File: src/rtl/alu_cmd_issuer.sv
// Command FIFO plus start/done sequencer sitting in front of the TinyALU.
// Optional hung-operation abort is compiled in with `define ALU_TIMEOUT_EN.
module alu_cmd_issuer #(
    parameter int unsigned DEPTH   = 4,
    parameter int unsigned TIMEOUT = 15
) (
    input  logic                    clk,
    input  logic                    reset,
    input  logic                    cmd_valid,
    output logic                    cmd_ready,
    input  logic [2:0]              cmd_op,
    input  logic [7:0]              cmd_a,
    input  logic [7:0]              cmd_b,
    output logic                    alu_start,
    output logic [2:0]              alu_op,
    output logic [7:0]              alu_a,
    output logic [7:0]              alu_b,
    output logic                    alu_rst,
    input  logic                    alu_done,
    input  logic [15:0]             alu_result,
    output logic                    rsp_valid,
    input  logic                    rsp_ready,
    output logic [15:0]             rsp_result,
    output logic [2:0]              rsp_op,
    output logic                    rsp_err,
    output logic [$clog2(DEPTH):0]  fifo_count
);

    localparam int unsigned PTR_W = $clog2(DEPTH);
    localparam int unsigned CNT_W = PTR_W + 1;

    localparam logic [2:0] OP_NOP = 3'b000;
    localparam logic [2:0] OP_UND = 3'b110;
    localparam logic [2:0] OP_RST = 3'b111;

    typedef struct packed {
        logic [2:0] op;
        logic [7:0] a;
        logic [7:0] b;
    } cmd_t;

    typedef enum logic [2:0] {
        S_IDLE,
        S_ISSUE,
        S_NOP,
        S_RST,
        S_RESP
    } state_t;

    state_t           state_q;
    state_t           state_d;
    cmd_t             mem [DEPTH];
    cmd_t             head;
    logic [PTR_W-1:0] wr_ptr;
    logic [PTR_W-1:0] rd_ptr;
    logic [CNT_W-1:0] count_d;
    logic             push;
    logic             pop;

    logic [2:0]       op_d;
    logic [7:0]       a_d;
    logic [7:0]       b_d;
    logic [15:0]      res_d;
    logic [2:0]       rop_d;
    logic             err_d;

    assign push = cmd_valid && cmd_ready;
    assign pop  = (state_q == S_IDLE) && (fifo_count != '0);
    assign head = mem[rd_ptr];

    // FIFO storage carries no reset; occupancy is tracked by the pointers.
    always_ff @(posedge clk) begin
        if (push) begin
            mem[wr_ptr] <= '{op: cmd_op, a: cmd_a, b: cmd_b};
        end
    end

    always_comb begin
        count_d = fifo_count;
        case ({push, pop})
            2'b10:   count_d = fifo_count + CNT_W'(1);
            2'b01:   count_d = fifo_count - CNT_W'(1);
            default: count_d = fifo_count;
        endcase
    end

    always_ff @(posedge clk or posedge reset) begin
        if (reset) begin
            wr_ptr     <= '0;
            rd_ptr     <= '0;
            fifo_count <= '0;
            cmd_ready  <= 1'b1;
        end else begin
            if (push) begin
                wr_ptr <= wr_ptr + PTR_W'(1);
            end
            if (pop) begin
                rd_ptr <= rd_ptr + PTR_W'(1);
            end
            fifo_count <= count_d;
            cmd_ready  <= (count_d < CNT_W'(DEPTH));
        end
    end

`ifdef ALU_TIMEOUT_EN
    localparam int unsigned TMR_W = $clog2(TIMEOUT + 1);

    logic [TMR_W-1:0] timer_q;
    logic             tmr_expired;

    assign tmr_expired = (timer_q == TMR_W'(TIMEOUT - 1));

    // Counts edges spent in ISSUE; cleared whenever the FSM is elsewhere.
    always_ff @(posedge clk or posedge reset) begin
        if (reset) begin
            timer_q <= '0;
        end else if (state_q != S_ISSUE) begin
            timer_q <= '0;
        end else begin
            timer_q <= timer_q + TMR_W'(1);
        end
    end
`else
    // TIMEOUT only has meaning when the abort timer is compiled in.
    if (TIMEOUT == 0) begin : g_no_timer
    end
`endif

    always_comb begin
        state_d = state_q;
        op_d    = alu_op;
        a_d     = alu_a;
        b_d     = alu_b;
        res_d   = rsp_result;
        rop_d   = rsp_op;
        err_d   = rsp_err;
        case (state_q)
            S_IDLE: begin
                if (pop) begin
                    a_d = head.a;
                    b_d = head.b;
                    case (head.op)
                        OP_RST: begin
                            op_d    = OP_RST;
                            state_d = S_RST;
                        end
                        OP_NOP, OP_UND: begin
                            op_d    = OP_NOP;
                            state_d = S_NOP;
                        end
                        default: begin
                            op_d    = head.op;
                            state_d = S_ISSUE;
                        end
                    endcase
                end
            end
            S_ISSUE: begin
                if (alu_done) begin
                    res_d   = alu_result;
                    rop_d   = alu_op;
                    err_d   = 1'b0;
                    state_d = S_RESP;
                end
`ifdef ALU_TIMEOUT_EN
                else if (tmr_expired) begin
                    res_d   = 16'h0000;
                    rop_d   = alu_op;
                    err_d   = 1'b1;
                    state_d = S_RESP;
                end
`endif
            end
            S_NOP, S_RST: begin
                state_d = S_IDLE;
            end
            S_RESP: begin
                if (rsp_ready) begin
                    state_d = S_IDLE;
                end
            end
            default: begin
                state_d = S_IDLE;
            end
        endcase
    end

    // Handshake outputs are registered copies decoded from the next state.
    always_ff @(posedge clk or posedge reset) begin
        if (reset) begin
            state_q    <= S_IDLE;
            alu_start  <= 1'b0;
            alu_rst    <= 1'b0;
            alu_op     <= 3'b000;
            alu_a      <= 8'h00;
            alu_b      <= 8'h00;
            rsp_valid  <= 1'b0;
            rsp_result <= 16'h0000;
            rsp_op     <= 3'b000;
            rsp_err    <= 1'b0;
        end else begin
            state_q    <= state_d;
            alu_start  <= (state_d == S_ISSUE) || (state_d == S_NOP);
            alu_rst    <= (state_d == S_RST);
            alu_op     <= op_d;
            alu_a      <= a_d;
            alu_b      <= b_d;
            rsp_valid  <= (state_d == S_RESP);
            rsp_result <= res_d;
            rsp_op     <= rop_d;
            rsp_err    <= err_d;
        end
    end

endmodule

File: config.mk
export PLATFORM = asap7
export DESIGN_NAME = alu_cmd_issuer
export DESIGN_NICKNAME = d
export VERILOG_FILES = /design/src/rtl/alu_cmd_issuer.sv
export SDC_FILE = /design/constraint.sdc
export NUM_CORES = 1
export LEC_CHECK = 0
export ABC_AREA = 1
export BUFFER_PORTS_ARGS = -buffer_cell BUFx2_ASAP7_75t_R
export CAP_MARGIN = 20
export CORE_MARGIN = 2
export CORE_UTILIZATION = 58
export CORNER = TC
export CTS_BUF_LIST = BUFx16f_ASAP7_75t_R
export CTS_CLUSTER_SIZE = 10
export DETAILED_ROUTE_END_ITERATION = 12
export PLACE_DENSITY_LB_ADDON = 0.08
export SKIP_LAST_GASP = 1
export SLEW_MARGIN = 20
export SYNTH_ARGS = -nofsm -noshare
export SYNTH_HDL_FRONTEND = slang
export SYNTH_SLANG_ARGS = --single-unit
export TNS_END_PERCENT = 1
File: constraint.sdc
# times in ps, capacitances in fF
create_clock -name clk -period 320 [get_ports clk]
set_input_delay 64 -clock clk [delete_from_list [all_inputs] [get_ports clk]]
set_output_delay 64 -clock clk [all_outputs]
set_load 1 [all_outputs]
[Yosys cells after proc, flatten, opt, wreduce, memory -nomap -nowiden]
Memories as Yosys holds them, arrays and structs flattened.
Index checks and enable logic that the tools add are counted.
Storage, ports and cells
  register bits after elaboration: 52
  RAM bits: 76
  output and inout port bits: 46
  word-level logic and storage cells: 47
  memories kept: 1
Operators by class
  add/subtract/negate cells: 4
  magnitude comparators: 1
  equality and inequality tests: 10
  multiplexer cells: 9
  reduce and logical (&&, ||, !) cells: 9
Memory list
  mem: words 4, width 19, rd ports 1, clocked after memory_dff 0, wr ports 1, RTL line 52  | cmd_t mem [DEPTH];
Operator list (count)
  $eq 3x3->1 const B: 4
  $pmux 3 s2: 2
  $mux 3: 3
  $pmux 3 s3: 1
  $eq 3x1->1 const B: 2
  $eq 3x2->1 const B: 2
  $logic_not 3->1: 2
  $add 2x1->2 const B: 2
  $pmux 2 s2: 1
  $reduce_and 2->1: 2
  $add 3x1->3 const B: 1
  $lt 3x3->1 const B: 1
  $reduce_bool 3->1: 1
  $sub 3x1->3 const B: 1
  $eq 2x1->1 const B: 1
  $eq 2x2->1 const B: 1
  $logic_and 1x1->1: 2
  $mux 1: 2
  $reduce_or 2->1: 1
  $logic_or 1x1->1: 1

[Longest topological paths before layout]
Gate-level depths: netlist of run 1.
An unclocked memory read counts as a cell.
  depth in word-level cells: 8
  depth in mapped cells: 9
  depth with buffers taken out: 9

[Worst setup path after synthesis of run 1]
Ideal clock, no wire load.
  path kind: register to register
  start: register rd_ptr[1]
  end: register alu_start
  library setup time: 21.0 ps
  data arrival time: 241.5 ps
  data required time: 299.0 ps
  slack: 57.5 ps
  cell stages (with the launch flop): 10
  path through: DFFASRHQNx1 > INVx4 > NOR2x1 > NOR2x1 > NOR2x2 > OAI21x1 > INVx2 > NAND2x2 > OAI21x1 > NAND2x2
Between the ends
  longest elaborated chain between the ends: 8
  elaborated cells between the ends (all ways): 11
RTL lines
  from (decl): RTL line 55  | logic [PTR_W-1:0] rd_ptr;
  from (signal assigned): RTL line 98  | rd_ptr <= rd_ptr + PTR_W'(1);
  $mem_v2 4x19 (*)
  $eq 3x3->1 / $logic_not 3->1 (equally long branches): RTL line 142  | case (head.op)
  $reduce_or 2->1: RTL line 142
  $pmux 2 s2 (*): RTL line 142
  $mux 3 (*): RTL line 139  | if (pop) begin
  $pmux 3 s3 (*): RTL line 137  | case (state_q)
  $eq 3x1->1 / $eq 3x2->1 (equally long branches): RTL line 203  | alu_start <= (state_d == S_ISSUE) || (state_d == S_NOP);
  $logic_or 1x1->1 (*): RTL line 203
  to (signal assigned): RTL line 203
  to (decl): RTL line 14  | output logic alu_start,
Mark *: on every way between the ends. The rest lies on a longest branch, timed or not.
A chain may end at the register's enable or synchronous reset.

[Final worst setup path of run 1]
Ends and elaborated chain as after synthesis.

==> metrics.log, run 1 <==
INFO  metric placed_cells_incl_taps = 807
INFO  metric ys_top_cells_by_area = DFFHQNx1_ASAP7_75t_R 26%, DFFASRHQNx1_ASAP7_75t_R 23%, AO21x1_ASAP7_75t_R 14%
INFO  metric path_max_fanout = 56
INFO  metric drt-initial-drc-count = 153
INFO  metric rows = 44
INFO  metric drc_violation_count_after_routing = 0
INFO  metric cts-hold-fix-buffers = 0
INFO  metric initial_core_util = 0.596
INFO  metric timing_worst_setup_path_type = reg -> reg
INFO  metric critical-path-top-cell-by-count = OAI21x1_ASAP7_75t_R
INFO  metric worstPathBufferInverterCount = 2
INFO  metric period_share = 0.901
INFO  metric grt_remaining_overflow = 0
INFO  metric final_net_count = 778
INFO  metric placement.io_buffers = 84
INFO  metric viasPerCell = 6.51
INFO  metric gr-max-usage-layer = M2
INFO  metric number_of_global_route_vias_before_repair = 5,309
INFO  metric post-dp-hpwl = 1080 um
INFO  metric largest_net_degree_at_the_start_of_global_routing = 57
INFO  metric post_synth_num_cell_types = 36
INFO  metric final-setup-viol-count = 0
INFO  metric number_of_pins_exceeding_their_max_slew_limit_in_the_final_report = 0
INFO  metric netlist_instances = 611
INFO  metric status = finished clean
INFO  metric yosysMostFrequentCell = AO21x1_ASAP7_75t_R
INFO  metric yosysTopAreaCell = DFFHQNx1_ASAP7_75t_R
INFO  metric asyncSetResetFlopFracSynth = 0.402
INFO  metric rsz0062_at_grt = no
INFO  metric grtUsagem2 = 0.163
INFO  metric synth_largest_type_area_fraction = 0.261
INFO  metric maxClockFrequency = 3470 MHz
INFO  metric layout-drive-gt1-share = 0.229
INFO  metric worst_slew_margin_rel = 0.669
INFO  metric synth_flop_cell = DFFHQNx1_ASAP7_75t_R
INFO  metric via_count = 5,461
INFO  metric grt_first_pass_wirelength = 2600 um
INFO  metric clock_tree.buffer_depth = 2
INFO  metric critPathArrivalTime = 325 ps
INFO  metric routabilityCongestion = 0.557
INFO  metric synth.avg_cell_area = 0.139 um2
INFO  metric crit_required = 356 ps
INFO  metric cp_slowest_cell = DFFASRHQNx1_ASAP7_75t_R
INFO  metric num_io_pins = 86
INFO  metric clkSinkCount = 127
INFO  metric die-area = 259 um2
INFO  metric core_box_area = 142 um2
INFO  metric finalClockSkew = 5.10 ps
INFO  metric cap_viol_max_count = 0
INFO  metric synth.yosys.warnings = 1
INFO  metric detailed_route_wl = 1550 um
INFO  metric final-hold-violation-count = 0
INFO  metric globalRouteTotalUtil = 0.0755
INFO  metric period_minus_slack = 288 ps
INFO  metric critical_path.startpoint_type = flip-flop
INFO  metric fp.dieW = 16.1 um
INFO  metric cts_tree = built
INFO  metric leakage = 73.4 nW
INFO  metric post-cts-setup-buffer-count = 0
INFO  metric clkSlewWorstSetupHoldPaths = 11 ps
INFO  metric power_density = 29,600 nW/um2
INFO  metric ys_seq_elements = 127
INFO  metric die-height = 16.1 um
INFO  metric syn-cell-area = 84.8 um2
INFO  metric globalRoutem3Util = 0.153
INFO  metric critPathCaptureType = flip-flop
INFO  metric drtPass1Iterations = 4
INFO  metric clock_tree.root_cell = BUFx16f_ASAP7_75t_R
INFO  metric crit_path_max_incr_delay = 71 ps
INFO  metric critPathTopFamily = flip-flops
INFO  metric m4_usage = 0.0249
INFO  metric layout-area-overhead-vs-synth = 18.3%
INFO  metric worst-slew-pin-transition = 106 ps
INFO  metric total_power = 2.97 mW
INFO  metric insertion_delay = 59 ps
INFO  metric diodes = 0
INFO  metric cts-buffers-inserted = 17
INFO  metric hold_class = in -> async
INFO  metric drt-wirelength-per-cell = 1.85 um
INFO  metric setup_tns = 0 ps
INFO  metric ir_worst_vdd = 6.77 mV
INFO  metric cts_htree_levels = 4
INFO  metric crit_chain = BUFx10 > OAI21x1 > NOR2x2 > NOR2x2 > OAI21x1 > INVx2 > NAND2x2 > OAI21x1 > NAND2x2
INFO  metric synth_top_cells_by_count = 131 x AO21x1_ASAP7_75t_R, 127 x NOR2x1_ASAP7_75t_R, 76 x DFFHQNx1_ASAP7_75t_R
INFO  metric final_cell_count_no_fill = 839
INFO  metric post_cts_resize_count = 0
INFO  metric drt.antenna.violating_nets = 0
INFO  metric seq_area_frac_synth = 0.489
-- flip-flops by register name (all words and copies together) (netlist names) --
signal / cells
fifo_count: 3
alu_a: 8
wr_ptr: 2
rsp_op: 3
rsp_result: 16
alu_rst: 1
mem: 76
rsp_valid: 1
alu_start: 1
alu_b: 8
state_q: 2
rd_ptr: 2
alu_op: 3
cmd_ready: 1
-- cell families after synthesis --
| logic type | count (synthesis) | share of synthesized area |
|---|---|---|
| xor+xnor | 8 | 0.0151 |
| buf+inv | 110 | 0.0830 |
| other cells | 2 | 0.00103 |
| compound gates | 181 | 0.210 |
| simple gates | 183 | 0.202 |
| flops | 127 | 0.489 |
-- layer usage --
| metal | routed length [um] | up-vias |
|---|---|---|
| M1 | - | 2177 |
| M2 | 602 | 2970 |
| M3 | 770 | 264 |
| M4 | 124 | 50 |
| M5 | 57 | 0 |
| M6 | 0 | 0 |
| M7 | 0 | - |
-- report_power, final --
part           internal (mW)  leakage (nW)  switching [mW]
sequential             0.884          26.2           0.175
clock                  0.435          10.9           0.220
combinational          0.606          36.2           0.655
total                   1.93          73.4            1.05
-- metrics by stage --
| step | utilization | cell area, um2 | setup slack [ps] | hold WS [ps] |
|---|---|---|---|---|
| floorplan | - | 87.0 | 57.5 | 56.4 |
| global placement | 0.654 | 93.2 | 37.4 | 58.5 |
| detailed placement | 0.654 | 93.2 | 29.1 | 58.7 |
| CTS | 0.705 | 100 | 24.6 | 20.8 |
| global route | 0.705 | 100 | 20.5 | 18.9 |
| finish | 0.705 | 100 | 31.7 | 21.2 |
-- worst paths after layout --
path                            from            end  slack [ps]  cells after the start
setup / recovery           rd_ptr[1]      alu_start          32                      9
hold / removal                 reset  fifo_count[2]          21                      2
setup reg to reg           rd_ptr[1]      alu_start          32                      9
hold reg to reg             alu_b[1]       alu_b[1]          58                      1
max in group asynchronous      reset  rsp_result[0]         217                      3
min in group clk            cmd_a[4]     mem[1][12]          31                      2
-- cell usage in the layout (no fill, tap or decap), drive strengths merged, types with 11 or more instances in the layout --
master     synthesis  layout
AND2              12      12
AND3              22      22
AO21             131     131
AO221             11      11
BUF               37     115
DFFASRHQN         51      51
DFFHQN            76      76
INV               73      85
NOR2             133     133
OAI21             14      14
TIEHI              1      51
-- area by class of cell --
class / count / area [um2]
timing repair buffer: 95 / 7.32
clock buffer: 20 / 6.42
sequential: 127 / 41.5
clock inverter: 12 / 0.758
tap: 88 / 2.57
multi-input combinational: 372 / 36.2
fill: 731 / 42.0
tie: 52 / 2.27
inverter: 73 / 3.34
No activity file was read; power rests on OpenSTA's default activity.
==> run 2, diff against run 1 <==
Settings changed: CELL_PAD_IN_SITES_DETAIL_PLACEMENT set to 0, CELL_PAD_IN_SITES_GLOBAL_PLACEMENT set to 1, CORE_UTILIZATION 58 to 47.
==> run 2 against run 1 <==
First-iteration DRC count shrank 41%. Fmax fell by 2.4%. Die area rose by 17%. Sequential share of layout area is 0.18 points higher. Register-to-register slack got worse by 7 ps. Clock skew is 0.077 ps higher. Total power decreased by 2.3%. Sequential power about the same. Critical path type unchanged.
==> metrics.log, run 2 (same netlist as run 1, synthesis figures left out) <==
INFO  metric postLayoutCellArea = 99.9 um2
INFO  metric switchingPower = 1.04 mW
INFO  metric setup_tns = 0 ps
INFO  metric largest_net_degree_at_the_start_of_global_routing = 57
INFO  metric final-hold-violation-count = 0
INFO  metric ir_worst_vdd = 6.93 mV
INFO  metric clkSlewWorstSetupHoldPaths = 11 ps
INFO  metric drt.antenna.violating_nets = 0
INFO  metric hold_class = in -> async
INFO  metric final-setup-viol-count = 0
INFO  metric worstSetupPathDepth = 8
INFO  metric final_net_count = 778
INFO  metric number_of_pins_exceeding_their_max_slew_limit_in_the_final_report = 0
INFO  metric clkSinkCount = 127
INFO  metric critPathCaptureType = flip-flop
INFO  metric most_flop_heavy_register = mem
INFO  metric post-dp-hpwl = 1100 um
INFO  metric power.share.combinational = 0.435
INFO  metric via_count = 5,491
INFO  metric critical-path-top-cell-by-count = OAI21x1_ASAP7_75t_R
INFO  metric regToRegSetupSlack = 25 ps
INFO  metric critPathArrivalTime = 332 ps
INFO  metric leakage = 72.2 nW
INFO  metric layout.cells.most_common_list = 131 x AO21x1_ASAP7_75t_R, 127 x NOR2x1_ASAP7_75t_R, 84 x BUFx2_ASAP7_75t_R
INFO  metric drt-wirelength-per-cell = 1.89 um
INFO  metric post-cts-setup-buffer-count = 0
INFO  metric swShare = 0.358
INFO  metric cts-buffers-inserted = 17
INFO  metric clock_tree.buffer_depth = 2
INFO  metric grt_remaining_overflow = 0
INFO  metric worstPathBufferInverterCount = 1
INFO  metric cp_slowest_cell = DFFASRHQNx1_ASAP7_75t_R
INFO  metric cap_viol_max_count = 0
INFO  metric r2r_depth = 8
INFO  metric grt_first_pass_wirelength = 2570 um
INFO  metric layout-area-overhead-vs-synth = 17.8%
INFO  metric drtPass1Iterations = 4
INFO  metric insertion_delay = 58 ps
INFO  metric worst-slew-pin-transition = 102 ps
INFO  metric critical_path.startpoint_type = flip-flop
INFO  metric finalClockSkew = 5.18 ps
INFO  metric p_int = 1.87 mW
INFO  metric status = finished clean
INFO  metric postPlaceCellArea = 93.6 um2
INFO  metric crit_path_max_incr_delay = 73 ps
INFO  metric critical_path.reg2reg.endpoint = alu_start
INFO  metric rsz0062_at_grt = no
INFO  metric layout_top_registers = mem: 76 flops, rsp_result: 16 flops
INFO  metric critPathTopFamily = simple AND/OR/NAND/NOR gates
INFO  metric die-area = 304 um2
INFO  metric final_util = 0.566
INFO  metric cts-hold-fix-buffers = 0
INFO  metric initial_core_util = 0.481
INFO  metric period_share = 0.923
INFO  metric placed_cells_incl_taps = 817
INFO  metric globalRouteTotalUtil = 0.0655
INFO  metric path_max_fanout = 56
INFO  metric crit_chain = BUFx10 > OAI21x1 > NOR2x1 > NOR2x1 > OAI21x1 > NAND2x2 > OAI21x1 > NAND2x2
INFO  metric number_of_global_route_vias_before_repair = 5,050
INFO  metric viasPerCell = 6.47
INFO  metric clock_tree.root_cell = BUFx16f_ASAP7_75t_R
INFO  metric drc_violation_count_after_routing = 0
INFO  metric core_box_area = 176 um2
INFO  metric drt-initial-drc-count = 91
INFO  metric worst_slew_margin_rel = 0.680
INFO  metric regToRegStartpoint = rd_ptr[1]
INFO  metric routabilityCongestion = 0.536
INFO  metric sequentialPowerShare = 0.363
INFO  metric maxClockFrequency = 3380 MHz
INFO  metric fp.dieW = 17.4 um
INFO  metric post_cts_resize_count = 0
INFO  metric diodes = 0
INFO  metric final_cell_count_no_fill = 849
INFO  metric cts_tree = built
INFO  metric timing_worst_setup_path_type = reg -> reg
INFO  metric die-height = 17.4 um
INFO  metric layout-drive-gt1-share = 0.228
INFO  metric detailed_route_wl = 1610 um
INFO  metric hold_slack = 25.0 ps
INFO  metric layout_commonest_cell = AO21x1_ASAP7_75t_R
INFO  metric crit_required = 357 ps
INFO  metric clock_power_share = 0.202
INFO  metric cts_htree_levels = 4
INFO  metric power_density = 29,100 nW/um2
INFO  metric rows = 49
INFO  metric period_minus_slack = 295 ps
INFO  metric num_io_pins = 86
INFO  metric placement.io_buffers = 84
INFO  metric flip_flop_count_of_the_largest_register_all_copies_and_words_added = 76
==> run 2: cell types whose count changed in the layout (fill, tap and decap cells not counted), sizes merged <==
cell and delta:
BUF -3, INV +3
==> run 2: final cells by class <==
cell class	count	area, um2
inverters	73	3.34
repair buffers	95	7.44
multi-input cells	372	36.2
tie cells	52	2.27
well taps	98	2.86
fillers	970	76.5
clock inverters	15	0.875
clock buffers	17	5.45
flip-flops and latches	127	41.5
==> run 2: stage by stage <==
stage	setup WS [ps]	total power [mW]
6_report	24.5	2.91
5_1_grt	13.0	3.02
4_1_cts	27.2	2.93
2_1_floorplan	57.5	2.16
3_5_place_dp	30.7	2.34
3_3_place_gp	36.0	2.32
==> run 2: worst register-to-register path: cells and delay by family (launching register included) <==
family,cells,stage delay (ps)
simple gates,4,77
buf+inv,1,45
compound gates,3,80
flops,1,73
==> run 2: metal layers <==
metal | part of all wire | track usage | wire length (um)
M6 | 0 | 0 | 0
M5 | 0.033 | 0.0201 | 53
M3 | 0.47 | 0.126 | 758
M2 | 0.42 | 0.150 | 675
M7 | 0 | 0 | 0
M4 | 0.073 | 0.0245 | 117
==> run 2: power by group through the flow <==
| stage | clock network [mW] | registers (mW) | logic, mW |
|---|---|---|---|
| 4_1_cts | 0.591 | 1.06 | 1.28 |
| 5_1_grt | 0.608 | 1.07 | 1.34 |
| 3_5_place_dp | 0 | 1.07 | 1.27 |
| 3_3_place_gp | 0 | 1.06 | 1.26 |
| 2_1_floorplan | 0 | 1.05 | 1.11 |
| 6_report | 0.586 | 1.06 | 1.27 |
==> run 2: how the worst max path moves through the flow <==
stage	startpoint	to	slack [ps]
after detailed placement	rd_ptr[1]	alu_start	31
after floorplan	rd_ptr[1]	alu_start	58
after global routing	rd_ptr[1]	alu_start	13
after global placement	rd_ptr[1]	alu_start	36
after CTS	rd_ptr[1]	alu_start	27
final	rd_ptr[1]	alu_start	25
==> run 3, diff against run 2 <==
Settings changed: CORE_UTILIZATION 47 to 43, CTS_BUF_LIST BUFx16f_ASAP7_75t_R to BUFx8_ASAP7_75t_R, TNS_END_PERCENT 1 to unset.
Clock period 320 ps to 240 ps, I/O delays scaled along.
==> run 3 against run 2 <==
The run now ends with setup timing unresolved. Clock skew decreased by 1.1 ps. Clock-buffer cell count unchanged. Global-route usage decreased by 0.36 points. First-iteration DRC count increased by 4.4%. Core utilization decreased by 3.3 points. Non-clock buffer count increased by 45. Combinational power increased by 52%. Cell count increased by 5.7%. Largest power group unchanged. Highest routed layer unchanged.
==> metrics.log, run 3 (same netlist as run 1, synthesis figures left out) <==
INFO  metric core_box_area = 193 um2
INFO  metric violations_in_the_final_reports = setup timing
INFO  metric critPathCaptureType = flip-flop
INFO  metric cts-hold-fix-buffers = 0
INFO  metric worst-slew-pin-transition = 105 ps
INFO  metric switchingPower = 1.40 mW
INFO  metric drt-initial-drc-count = 95
INFO  metric clkSinkCount = 127
INFO  metric placed_cells_incl_taps = 857
INFO  metric number_of_pins_exceeding_their_max_slew_limit_in_the_final_report = 0
INFO  metric post-dp-hpwl = 1170 um
INFO  metric status = finished with violations
INFO  metric critPathArrivalTime = 312 ps
INFO  metric finalWorstSetupSlack = -29.4 ps
INFO  metric drt-wirelength-per-cell = 1.83 um
INFO  metric postLayoutCellArea = 103 um2
INFO  metric clock_tree.root_cell = BUFx8_ASAP7_75t_R
INFO  metric setup_tns = -153 ps
INFO  metric flip_flop_count_of_the_largest_register_all_copies_and_words_added = 76
INFO  metric layout-area-overhead-vs-synth = 21.1%
INFO  metric routabilityCongestion = 0.545
INFO  metric final-setup-viol-count = 16
INFO  metric hold_slack = 10.3 ps
INFO  metric hold_class = in -> reg
INFO  metric period_share = 1.12
INFO  metric sequentialPowerShare = 0.365
INFO  metric critical_path.startpoint_type = flip-flop
INFO  metric layout.cells.most_common_list = 131 x AO21x1_ASAP7_75t_R, 123 x NOR2x1_ASAP7_75t_R, 82 x BUFx2_ASAP7_75t_R
INFO  metric die-area = 326 um2
INFO  metric period_minus_slack = 269 ps
INFO  metric diodes = 0
INFO  metric drc_violation_count_after_routing = 0
INFO  metric regToRegSetupSlack = -29 ps
INFO  metric crit_path_start = rd_ptr[1]
INFO  metric layout_commonest_cell = AO21x1_ASAP7_75t_R
INFO  metric drt.antenna.violating_nets = 0
INFO  metric viasPerCell = 6.17
INFO  metric fp.dieW = 18.0 um
INFO  metric cts_tree = built
INFO  metric largest_net_degree_at_the_start_of_global_routing = 52
INFO  metric placement.io_buffers = 84
INFO  metric clock_tree.buffer_depth = 2
INFO  metric grt_first_pass_wirelength = 2610 um
INFO  metric rows = 51
INFO  metric crit_required = 282 ps
INFO  metric leakage = 75.7 nW
INFO  metric swShare = 0.366
INFO  metric rsz0062_at_grt = yes
INFO  metric most_flop_heavy_register = mem
INFO  metric via_count = 5,538
INFO  metric power.share.combinational = 0.503
INFO  metric clock_power_share = 0.132
INFO  metric p_int = 2.43 mW
INFO  metric layout_top_registers = mem: 76 flops, rsp_result: 16 flops
INFO  metric insertion_delay = 63 ps
INFO  metric total_power = 3.83 mW
INFO  metric power_density = 37,300 nW/um2
INFO  metric ir_worst_vdd = 7.47 mV
INFO  metric r2r_depth = 8
INFO  metric worst_slew_margin_rel = 0.672
INFO  metric initial_core_util = 0.440
INFO  metric layout-drive-gt1-share = 0.278
INFO  metric critical_path.reg2reg.endpoint = alu_start
INFO  metric postPlaceCellArea = 97.6 um2
INFO  metric cap_viol_max_count = 0
INFO  metric grt_remaining_overflow = 0
INFO  metric final_cell_count_no_fill = 897
INFO  metric clkSlewWorstSetupHoldPaths = 16 ps
INFO  metric die-height = 18.0 um
INFO  metric path_max_fanout = 7
INFO  metric regToRegStartpoint = rd_ptr[1]
INFO  metric endpoint = alu_start
INFO  metric maxClockFrequency = 3710 MHz
INFO  metric globalRouteTotalUtil = 0.0619
INFO  metric final_net_count = 823
INFO  metric finalClockSkew = 4.11 ps
INFO  metric detailed_route_wl = 1640 um
INFO  metric cts-buffers-inserted = 17
INFO  metric timing_worst_setup_path_type = reg -> reg
INFO  metric cts_htree_levels = 4
INFO  metric drtPass1Iterations = 4
INFO  metric number_of_global_route_vias_before_repair = 5,265
INFO  metric final-hold-violation-count = 0
INFO  metric num_io_pins = 86
-- run 3: timing repair --
item                                    in CTS  in global routing
endpoints found under the setup margin      16                 22
pin swaps                                    6                  9
gates resized for setup                      7                  8
gates cloned                                 0                  1
setup buffers                                5                  6
-- run 3: layout make-up --
type / count / area (um2)
fill: 1081 / 89.8
sequential: 127 / 41.5
multi-input combinational: 372 / 36.4
timing repair buffer: 140 / 12.2
inverter: 73 / 3.38
clock buffer: 17 / 2.97
tap: 102 / 2.97
tie: 52 / 2.27
clock inverter: 14 / 0.977
-- run 3: worst min path at each step --
stage	from	end	slack (ps)	depth (start not counted)
after CTS	cmd_b[2]	mem[0][2]	7	2
after floorplan	cmd_b[0]	mem[0][0]	56	1
after global routing	cmd_b[2]	mem[3][2]	8	2
after global placement	alu_b[0]	alu_b[0]	59	1
final	cmd_a[1]	mem[2][9]	10	2
after detailed placement	alu_b[0]	alu_b[0]	58	1
-- run 3: through the flow --
stage           util  worst slack (ps)
4_1_cts        0.530             -30.1
3_3_place_gp   0.507             -25.4
3_5_place_dp   0.507             -29.8
2_1_floorplan      -             -21.3
5_1_grt        0.534             -39.1
6_report       0.534             -29.4
-- run 3: power by group through the flow --
stage | logic, mW | clock network [mW] | registers, mW
global placement | 1.85 | 0 | 1.42
floorplan | 1.48 | 0 | 1.40
CTS | 1.91 | 0.514 | 1.40
finish | 1.93 | 0.506 | 1.40
global route | 2.04 | 0.533 | 1.42
detailed placement | 1.87 | 0 | 1.42
-- run 3: worst max-delay path, stage by stage, from the launching register on --
cell	delay [ps]
DFFASRHQNx1_ASAP7_75t_R	80
BUFx6f_ASAP7_75t_R	34
OAI21x1_ASAP7_75t_R	20
OAI22x1_ASAP7_75t_R	25
OAI21x1_ASAP7_75t_R	29
INVx2_ASAP7_75t_R	14
NAND2x2_ASAP7_75t_R	16
OAI21x1_ASAP7_75t_R	17
NAND2x2_ASAP7_75t_R	12
-- run 3: layer usage --
metal  part of all wire  routed length [um]  vias up  global-route usage
M1                    -                   -     2266                   -
M2                 0.42                 690     2995               0.138
M3                 0.47                 771      223               0.122
M4                0.076                 125       54              0.0218
M5                0.033                  54        0              0.0197
M6                    0                   0        0                   0
M7                    0                   0        -                   0
